===== src/rtl/lcd_pkg.sv =====
// Shared types, LCD command bytes and the power-on command table for the
// HD44780 character-LCD controller.
package lcd_pkg;

  typedef enum logic [2:0] {
    PWR_WAIT,
    INIT,
    IDLE,
    SETUP,
    EN_HI,
    HOLD,
    EXEC_WAIT
  } lcd_state_e;

  localparam logic [7:0] CMD_FUNC_SET = 8'h38;  // 8-bit bus, 2 lines, 5x8 font
  localparam logic [7:0] CMD_DISP_ON  = 8'h0C;
  localparam logic [7:0] CMD_CLEAR    = 8'h01;
  localparam logic [7:0] CMD_ENTRY    = 8'h06;
  localparam logic [7:0] CMD_LINE0    = 8'h80;
  localparam logic [7:0] CMD_LINE1    = 8'hC0;
  localparam logic [7:0] CHAR_NL      = 8'h0A;

  localparam int INIT_LEN = 6;

  function automatic logic [7:0] init_cmd(input logic [2:0] idx);
    logic [7:0] cmd;
    case (idx)
      3'd0, 3'd1, 3'd2: cmd = CMD_FUNC_SET;
      3'd3:             cmd = CMD_DISP_ON;
      3'd4:             cmd = CMD_CLEAR;
      default:          cmd = CMD_ENTRY;
    endcase
    return cmd;
  endfunction

  // Set-address command that moves the cursor to column 0 of the other line.
  function automatic logic [7:0] other_line_cmd(input logic line);
    return line ? CMD_LINE0 : CMD_LINE1;
  endfunction

  function automatic logic is_printable(input logic [7:0] c);
    return (c >= 8'h20) && (c <= 8'h7E);
  endfunction

  function automatic int at_least_one(input int v);
    return (v < 1) ? 1 : v;
  endfunction

endpackage


===== src/rtl/lcd_delay_timer.sv =====
// Loadable down-counter. done_o is high during the last counted cycle, so a
// load of N keeps the caller in a state for exactly N cycles.
module lcd_delay_timer #(
  parameter int WIDTH = 20
) (
  input  logic             clk,
  input  logic             rstb,
  input  logic             load_i,
  input  logic [WIDTH-1:0] load_val_i,
  output logic             done_o,
  output logic             idle_o
);

  logic [WIDTH-1:0] cnt_q;

  always_ff @(posedge clk or negedge rstb) begin
    if (!rstb) begin
      cnt_q <= '0;
    end else if (load_i) begin
      cnt_q <= load_val_i;
    end else if (cnt_q != '0) begin
      cnt_q <= cnt_q - WIDTH'(1);
    end
  end

  assign done_o = (cnt_q == WIDTH'(1));
  assign idle_o = (cnt_q == '0);

endmodule


===== src/rtl/hd44780_ctrl.sv =====
// HD44780 character-LCD controller: power-on init, character streaming with
// line wrap and newline, and display clear over an 8-bit write-only bus.
//
// state     | meaning
// PWR_WAIT  | waiting for the LCD supply to settle after reset
// INIT      | selecting the next power-on command
// IDLE      | ready for a character or a clear request
// SETUP     | data/rs presented, enable low
// EN_HI     | enable strobe high
// HOLD      | enable low, data still held
// EXEC_WAIT | waiting for the LCD to execute the transfer
module hd44780_ctrl
  import lcd_pkg::*;
#(
  parameter int CLK_FREQ = 50_000_000,
  parameter int LINE_LEN = 16
) (
  input  logic       clk,
  input  logic       rstb,
  input  logic [7:0] char_in,
  input  logic       char_valid,
  input  logic       clear_req,
  output logic       char_ready,
  output logic       busy,
  output logic [7:0] lcd_data,
  output logic       lcd_rs,
  output logic       lcd_rw,
  output logic       lcd_en
);

  localparam int T_PWR = at_least_one(CLK_FREQ / 50);
  localparam int T_CLR = at_least_one(CLK_FREQ / 500);
  localparam int T_CMD = at_least_one(CLK_FREQ / 20_000);
  localparam int T_EN  = at_least_one(CLK_FREQ / 2_000_000);
  localparam int TW    = $clog2(T_PWR + 1);
  localparam int CW    = $clog2(LINE_LEN + 1);

  localparam logic [TW-1:0] LD_PWR = TW'(T_PWR);
  localparam logic [TW-1:0] LD_CLR = TW'(T_CLR);
  localparam logic [TW-1:0] LD_CMD = TW'(T_CMD);
  localparam logic [TW-1:0] LD_EN  = TW'(T_EN);
  localparam logic [CW-1:0] COL_END = CW'(LINE_LEN);

  lcd_state_e      state_q, state_d;
  logic [7:0]      data_q, data_d;
  logic            rs_q, rs_d;
  logic            en_q, ready_q, busy_q;
  logic [CW-1:0]   col_q, col_d;
  logic            line_q, line_d;
  logic [2:0]      init_idx_q, init_idx_d;
  logic            init_done_q, init_done_d;
  logic            pend_q, pend_d;
  logic [7:0]      pend_char_q, pend_char_d;
  logic            accept;
  logic            tmr_load, tmr_done, tmr_idle;
  logic [TW-1:0]   tmr_val;

  lcd_delay_timer #(.WIDTH(TW)) u_timer (
    .clk        (clk),
    .rstb       (rstb),
    .load_i     (tmr_load),
    .load_val_i (tmr_val),
    .done_o     (tmr_done),
    .idle_o     (tmr_idle)
  );

  always_comb begin
    state_d     = state_q;
    data_d      = data_q;
    rs_d        = rs_q;
    col_d       = col_q;
    line_d      = line_q;
    init_idx_d  = init_idx_q;
    init_done_d = init_done_q;
    pend_d      = pend_q;
    pend_char_d = pend_char_q;
    tmr_load    = 1'b0;
    tmr_val     = '0;
    accept      = 1'b0;

    case (state_q)
      PWR_WAIT: begin
        if (tmr_done) begin
          state_d = INIT;
        end else if (tmr_idle) begin
          tmr_load = 1'b1;
          tmr_val  = LD_PWR;
        end
      end
      INIT: begin
        state_d    = SETUP;
        data_d     = init_cmd(init_idx_q);
        rs_d       = 1'b0;
        init_idx_d = init_idx_q + 3'd1;
      end
      IDLE: begin
        // Clear has priority; a character offered in the same cycle stays pending.
        if (clear_req) begin
          state_d = SETUP;
          data_d  = CMD_CLEAR;
          rs_d    = 1'b0;
          col_d   = '0;
          line_d  = 1'b0;
        end else if (char_valid && ready_q) begin
          accept = 1'b1;
          if (is_printable(char_in)) begin
            state_d = SETUP;
            if (col_q == COL_END) begin
              data_d      = other_line_cmd(line_q);
              rs_d        = 1'b0;
              line_d      = ~line_q;
              col_d       = CW'(1);
              pend_d      = 1'b1;
              pend_char_d = char_in;
            end else begin
              data_d = char_in;
              rs_d   = 1'b1;
              col_d  = col_q + CW'(1);
            end
          end else if (char_in == CHAR_NL) begin
            state_d = SETUP;
            data_d  = other_line_cmd(line_q);
            rs_d    = 1'b0;
            line_d  = ~line_q;
            col_d   = '0;
          end
        end
      end
      SETUP: begin
        state_d  = EN_HI;
        tmr_load = 1'b1;
        tmr_val  = LD_EN;
      end
      EN_HI: begin
        if (tmr_done) state_d = HOLD;
      end
      HOLD: begin
        state_d  = EXEC_WAIT;
        tmr_load = 1'b1;
        tmr_val  = (!rs_q && data_q == CMD_CLEAR) ? LD_CLR : LD_CMD;
      end
      EXEC_WAIT: begin
        if (tmr_done) begin
          if (!init_done_q) begin
            if (init_idx_q == 3'(INIT_LEN)) begin
              init_done_d = 1'b1;
              state_d     = IDLE;
            end else begin
              state_d = INIT;
            end
          end else if (pend_q) begin
            // Second half of a wrap: the address command went out, now the character.
            state_d = SETUP;
            data_d  = pend_char_q;
            rs_d    = 1'b1;
            pend_d  = 1'b0;
          end else begin
            state_d = IDLE;
          end
        end
      end
      default: state_d = PWR_WAIT;
    endcase
  end

  always_ff @(posedge clk or negedge rstb) begin
    if (!rstb) begin
      state_q     <= PWR_WAIT;
      data_q      <= '0;
      rs_q        <= 1'b0;
      en_q        <= 1'b0;
      ready_q     <= 1'b0;
      busy_q      <= 1'b1;
      col_q       <= '0;
      line_q      <= 1'b0;
      init_idx_q  <= '0;
      init_done_q <= 1'b0;
      pend_q      <= 1'b0;
      pend_char_q <= '0;
    end else begin
      state_q     <= state_d;
      data_q      <= data_d;
      rs_q        <= rs_d;
      en_q        <= (state_d == EN_HI);
      ready_q     <= (state_d == IDLE) && !accept && !clear_req;
      busy_q      <= (state_d != IDLE);
      col_q       <= col_d;
      line_q      <= line_d;
      init_idx_q  <= init_idx_d;
      init_done_q <= init_done_d;
      pend_q      <= pend_d;
      pend_char_q <= pend_char_d;
    end
  end

  assign lcd_data   = data_q;
  assign lcd_rs     = rs_q;
  assign lcd_rw     = 1'b0;
  assign lcd_en     = en_q;
  assign char_ready = ready_q;
  assign busy       = busy_q;

endmodule


===== config.mk =====
export PLATFORM = asap7
export DESIGN_NAME = hd44780_ctrl
export DESIGN_NICKNAME = d
export VERILOG_FILES = /design/src/rtl/lcd_pkg.sv /design/src/rtl/lcd_delay_timer.sv /design/src/rtl/hd44780_ctrl.sv
export SDC_FILE = /design/constraint.sdc
export NUM_CORES = 1
export LEC_CHECK = 0
export ABC_AREA = 1
export BUFFER_PORTS_ARGS = -buffer_cell BUFx3_ASAP7_75t_R
export CORE_ASPECT_RATIO = 0.75
export CORE_UTILIZATION = 50
export CORNER = TC
export CTS_CLUSTER_DIAMETER = 20
export DETAILED_ROUTE_END_ITERATION = 8
export HOLD_SLACK_MARGIN = 12.0
export PLACE_DENSITY = 0.7
export SLEW_MARGIN = 20
export SYNTH_ARGS = -nofsm -noshare
export SYNTH_HDL_FRONTEND = slang
export SYNTH_SLANG_ARGS = --single-unit

===== constraint.sdc =====
# times in ps, capacitances in fF
create_clock -name clk -period 410 [get_ports clk]
set_clock_uncertainty 20 [all_clocks]
set_input_delay 82 -clock clk [delete_from_list [all_inputs] [get_ports clk]]
set_output_delay 82 -clock clk [all_outputs]
set_load 1 [all_outputs]

# Word level (Yosys, flattened, before mapping)
# Index checks and enable logic that the tools add are counted.
[classes]
addsub = 3
n_lt_le_gt_ge = 2
n_eq_ne = 28
n_mux = 62
bitwise_logic = 2
n_reduce_logical = 25
[op_table]
columns = ["operator", "n"]
rows = [
  ["two-way mux 20 bit", 4],
  ["two-way mux 8 bit", 8],
  ["one-hot mux 20 bit (3 select lines)", 1],
  ["two-way mux 1 bit", 27],
  ["two-way mux 5 bit", 5],
  ["two-way mux 3 bit", 8],
  ["one-hot mux 8 bit (3 select lines)", 1],
  ["one-hot mux 3 bit (7 select lines)", 1],
  ["equality test 20 x 1 -> 1 bit (second input constant)", 1],
  ["logical NOT 20 bit", 1],
  ["nonzero test 20 bit", 1],
  ["subtractor 20 x 1 -> 20 bit (second input constant)", 1],
  ["equality test 3 bit (second input constant)", 6],
  ["one-hot mux 6 bit (3 select lines)", 1],
  ["two-way mux 17 bit", 1],
  ["equality test 3 x 2 -> 1 bit (second input constant)", 5],
  ["inequality test 2 bit (second input constant)", 7],
  ["equality test 8 x 1 -> 1 bit (second input constant)", 1],
  ["equality test 8 x 4 -> 1 bit (second input constant)", 1],
  ["greater-or-equal comparator 8 x 6 -> 1 bit (second input constant)", 1],
  ["<= comparator 8 x 7 -> 1 bit (second input constant)", 1],
  ["two-way mux 7 bit", 1],
  ["AND reduction 7 bit", 1],
  ["equality test 3 x 1 -> 1 bit (second input constant)", 2],
  ["22 further kinds", 35],
]
[word_totals]
ff_bits = 54
input_bits = 12
output_inout_bits = 13
word_cells = 135

# Depth between registers and ports, before layout
[depth]
depth_word = 9
mapped_depth = 10
depth_no_buf = 9

# Modules after synthesis
# A second synthesis with hierarchy kept.
[hier_totals]
hier_cells = 419
area_unflattened_um2 = 56.162
[by_module_without_submodules]
columns = ["module", "n_inst", "cells_each", "area_per_inst_um2"]
rows = [
  ["hd44780_ctrl", 1, 270, 35.619],
  ["lcd_delay_timer", 1, 149, 20.543],
]

# Least setup slack after synthesis
# OpenSTA, ideal clock, no wires.
[synth_path]
path_type = "register -> register"
from = "reg u_timer.cnt_q[0]"
to = "reg u_timer.cnt_q[15]"
setup_ps = 26.4
t_arrival_ps = 306.4
slack_ps = 57.2
path_stages_with_launch = 11
cell_sequence = "DFFASRHQNx1 > NAND2x2 > NOR2x2 > NAND2x2 > NOR2x2 > NAND2x2 > INVx2 > AOI21x1 > BUFx6f > OAI21x1 > AOI21x1"
[synth_via]
elab_chain_cells = 5
[synth_lines]
columns = ["element", "line", "rtl"]
rows = [
  ["start, declared", "lcd_delay_timer.sv:14", "logic [WIDTH-1:0] cnt_q;"],
  ["start signal, assigned", "lcd_delay_timer.sv:20", "cnt_q <= load_val_i;"],
  ["start signal, assigned", "lcd_delay_timer.sv:22", "cnt_q <= cnt_q - WIDTH'(1);"],
  ["branches (longest 5 deep; another with subtractor 20 x 1 -> 20 bit)", "n/a", ""],
]
# Parallel ways; which one is timed is not known. The select of a mux whose other input is x is not followed.
# A chain may end at the register's enable or synchronous reset.

# Final worst setup path
[layout_path]
from = "reg u_timer.cnt_q[0]"
to = "reg u_timer.cnt_q[9]"
[layout_via]
elab_chain_cells = 5
[layout_lines]
columns = ["element"]
rows = [
  ["branches (longest 5 deep; another with subtractor 20 x 1 -> 20 bit)"],
]
# Parallel ways; which one is timed is not known. The select of a mux whose other input is x is not followed.

==> flow_summary_export.csv <==
group,metric,value,unit
timing,worstMarginPinSlew,170,ps
status,status,"complete, no violations",
synth,ys_warn_count,1,
placed_design,dpl_cell_area,59.0,µm²
routing,vias_per_cell,6.67,
cts,cts_hold_buf,0,
finish,synthToLayoutAreaGrowth,12.4,%
finish,multi_input_area,28.8,µm²
placed_design,dp_slack,34.7,ps
cts,clkTransAtPathRegs,29,ps
synth,synthCells,398,
finish,layoutNonFillerInstCount,541,
synth,yosysTopAreaCell,"DFFASRHQNx1",
synth,yosys.area.top_type_share,38.5,%
routing,wl_m3,409,µm
finish,num_antenna_cells,0,
placed_design,dp_hpwl,745,µm
critical_path,cp_max_fo,10,
timing,rsz0062_at_grt,"false",
routing,ant_nets,0,
min_path,min-delay-path-class,"input pin to register",
floorplan,die_y,10.9,µm
synth,yosys-top-cells-area,"DFFASRHQNx1, OAI21x1, NAND2x1",
cts,cts_buffers,5,
placed_design,dp.cells,534,
timing,final_max_slew_viol_count,0,
floorplan,die_area,152,µm²
run,cap_violations,0,
power_and_ir_drop,p_per_area,3340,mW/mm²
routing,wl_m4,71,µm
global_route,first_global_vias,3265,
power_and_ir_drop,power,199,µW
power_and_ir_drop,ir_drop,1.48,mV
routing,dr.pass1.iters,3,
synth,netlist_area,53.1,µm²
critical_path,cp-start-kind,"register",
floorplan,dieWidth,13.9,µm
finish,num-fill-cells,581,
cts,root_buffer,"BUFx4",
cts,htree_levels,2,
finish,final_cell_area,59.7,µm²
cts,clock-sinks,54,
global_route,grt_usage,8.05,%
timing,final.setup.worst_slack,35.1,ps
routing,via_count,3607,
global_route,overflow,0,
placed_design,place_congestion,0.568,
global_route,grt_pass1_wl,1.59,mm
timing,relSlewSlack,46.8,%
routing,drt_iter0_drc,72,
finish,num-nets-final,489,
timing,tns,0,ps
floorplan,ios,25,
placed_design,portBuffers,23,
finish,regArea,20.5,µm²
power_and_ir_drop,p_leak,53.2,nW
timing,setup_viol,0,
routing,drt-m2-wl,446,µm
global_route,grt_max_degree,55,
floorplan,core-area,102,µm²
floorplan,start_util,52.0,%
routing,wl_per_cell,1.74,µm
critical_path,cp.arrival,397,ps
floorplan,num_rows,32,
timing,finalCriticalPeriod,375,ps
finish,drive_gt1_share,21.4,%
synth,ys.flop_type,"DFFASRHQNx1",
critical_path,critPathKind,"register to register",
timing,fin_crit_sh,91.4,%
cts,clk_path_buf_depth,2,
cts,worstSkewPairLatency,62,ps
synth,ys_seq_area_share,38.5,%
timing,fmax,2670,MHz
routing,drc,0,
synth,synth_common_cells,"DFFASRHQNx1, INVx1, NAND2x1",
cts,cts.repair.resized,0,
synth,synth_seq_cells,54,
cts,post-cts-setup-buffer-count,0,
critical_path,end_kind,"register",
critical_path,cp.required,432,ps
synth,async_reset_ff_share,100,%
cts,tritoncts,"built",
synth,ys_types,33,
timing,hold_viol,0,
routing,drt_wl_total,942,µm
synth,avgSynthCellArea,0.134,µm²
## worst max-delay path, stage by stage (launching register included)
cell	delay (ps)
DFFASRHQNx1	83
NAND2x2	31
NOR2x2	24
NAND2x2	29
NOR2x2	27
NAND2x2	25
INVx2	13
AOI21x1	36
BUFx6f	36
OAI21x1	16
AOI21x1	14
## kinds of logic after synthesis
| kind of cell | after synthesis | share of synthesized area, % |
|---|---|---|
| simple gates | 157 | 29.1 |
| compound gates | 103 | 21.5 |
| buf+inv | 70 | 7.05 |
| flops | 54 | 38.5 |
| xor+xnor | 12 | 3.62 |
| other cells | 2 | 0.165 |
## metrics by stage
| step | hold WS, ps | util [%] |
|---|---|---|
| 5_1_grt | 18.6 | 58.4 |
| 6_report | 21.9 | 58.4 |
| 4_1_cts | 20.4 | 58.4 |
| 3_3_place_gp | 37.0 | 57.8 |
| 2_1_floorplan | 34.4 | - |
| 3_5_place_dp | 37.3 | 57.8 |
## registers in the layout, indices dropped and copies added (netlist names), 3 cells and up
signal	count
col_q	5
state_q	3
u_timer.cnt_q	20
lcd_data	8
pend_char_q	8
init_idx_q	3
## metal layers
metal	track usage [%]	part of all wire, %	vias up
M1	-	-	1378
M4	2.14	7.5	17
M2	22.0	47	2061
M6	0	0	0
M3	13.9	43	151
M7	0	0	-
M5	1.64	1.6	0
## area by class of cell
class | instances | area share [%]
Clock inverter | 2 | 0.293
Tap cell | 64 | 3.12
Tie cell | 55 | 4.03
Timing Repair Buffer | 30 | 4.59
Multi-Input combinational cell | 272 | 48.3
Clock buffer | 5 | 0.854
Sequential cell | 54 | 34.3
Inverter | 59 | 4.54
## placed cells by master (no fill, tap or decap), drive strengths merged
master,instances
INV,61
DFFASRHQN,54
TIEHI,54
NAND2,54
NOR2,43
OAI21,40
BUF,35
AOI21,34
AND3,18
AND2,17
AO21,15
OA21,12
NAND3,8
XNOR2,7
OR3,6
XOR2,5
AND4,4
NOR3,3
OR4,2
OR2,1
OR5,1
OA22,1
AO22,1
TIELO,1
## final timing paths
kind	startpoint	end	slack, ps	depth (start not counted)
max reg2reg	u_timer.cnt_q[0]	u_timer.cnt_q[9]	35	10
max in group asynchronous	rstb	busy	273	1
max	u_timer.cnt_q[0]	u_timer.cnt_q[9]	35	10
min in group asynchronous	rstb	pend_char_q[4]	23	1
min reg2reg	line_q	line_q	37	1
min	char_in[1]	pend_char_q[1]	22	2
## power by group
| group | total, mW | internal (mW) | switching, mW |
|---|---|---|---|
| combinational | 0.0154 | 0.00394 | 0.0114 |
| clock | 0.0755 | 0.0248 | 0.0507 |
| sequential | 0.108 | 0.108 | 0 |
Power figures use the tool's default switching activity.
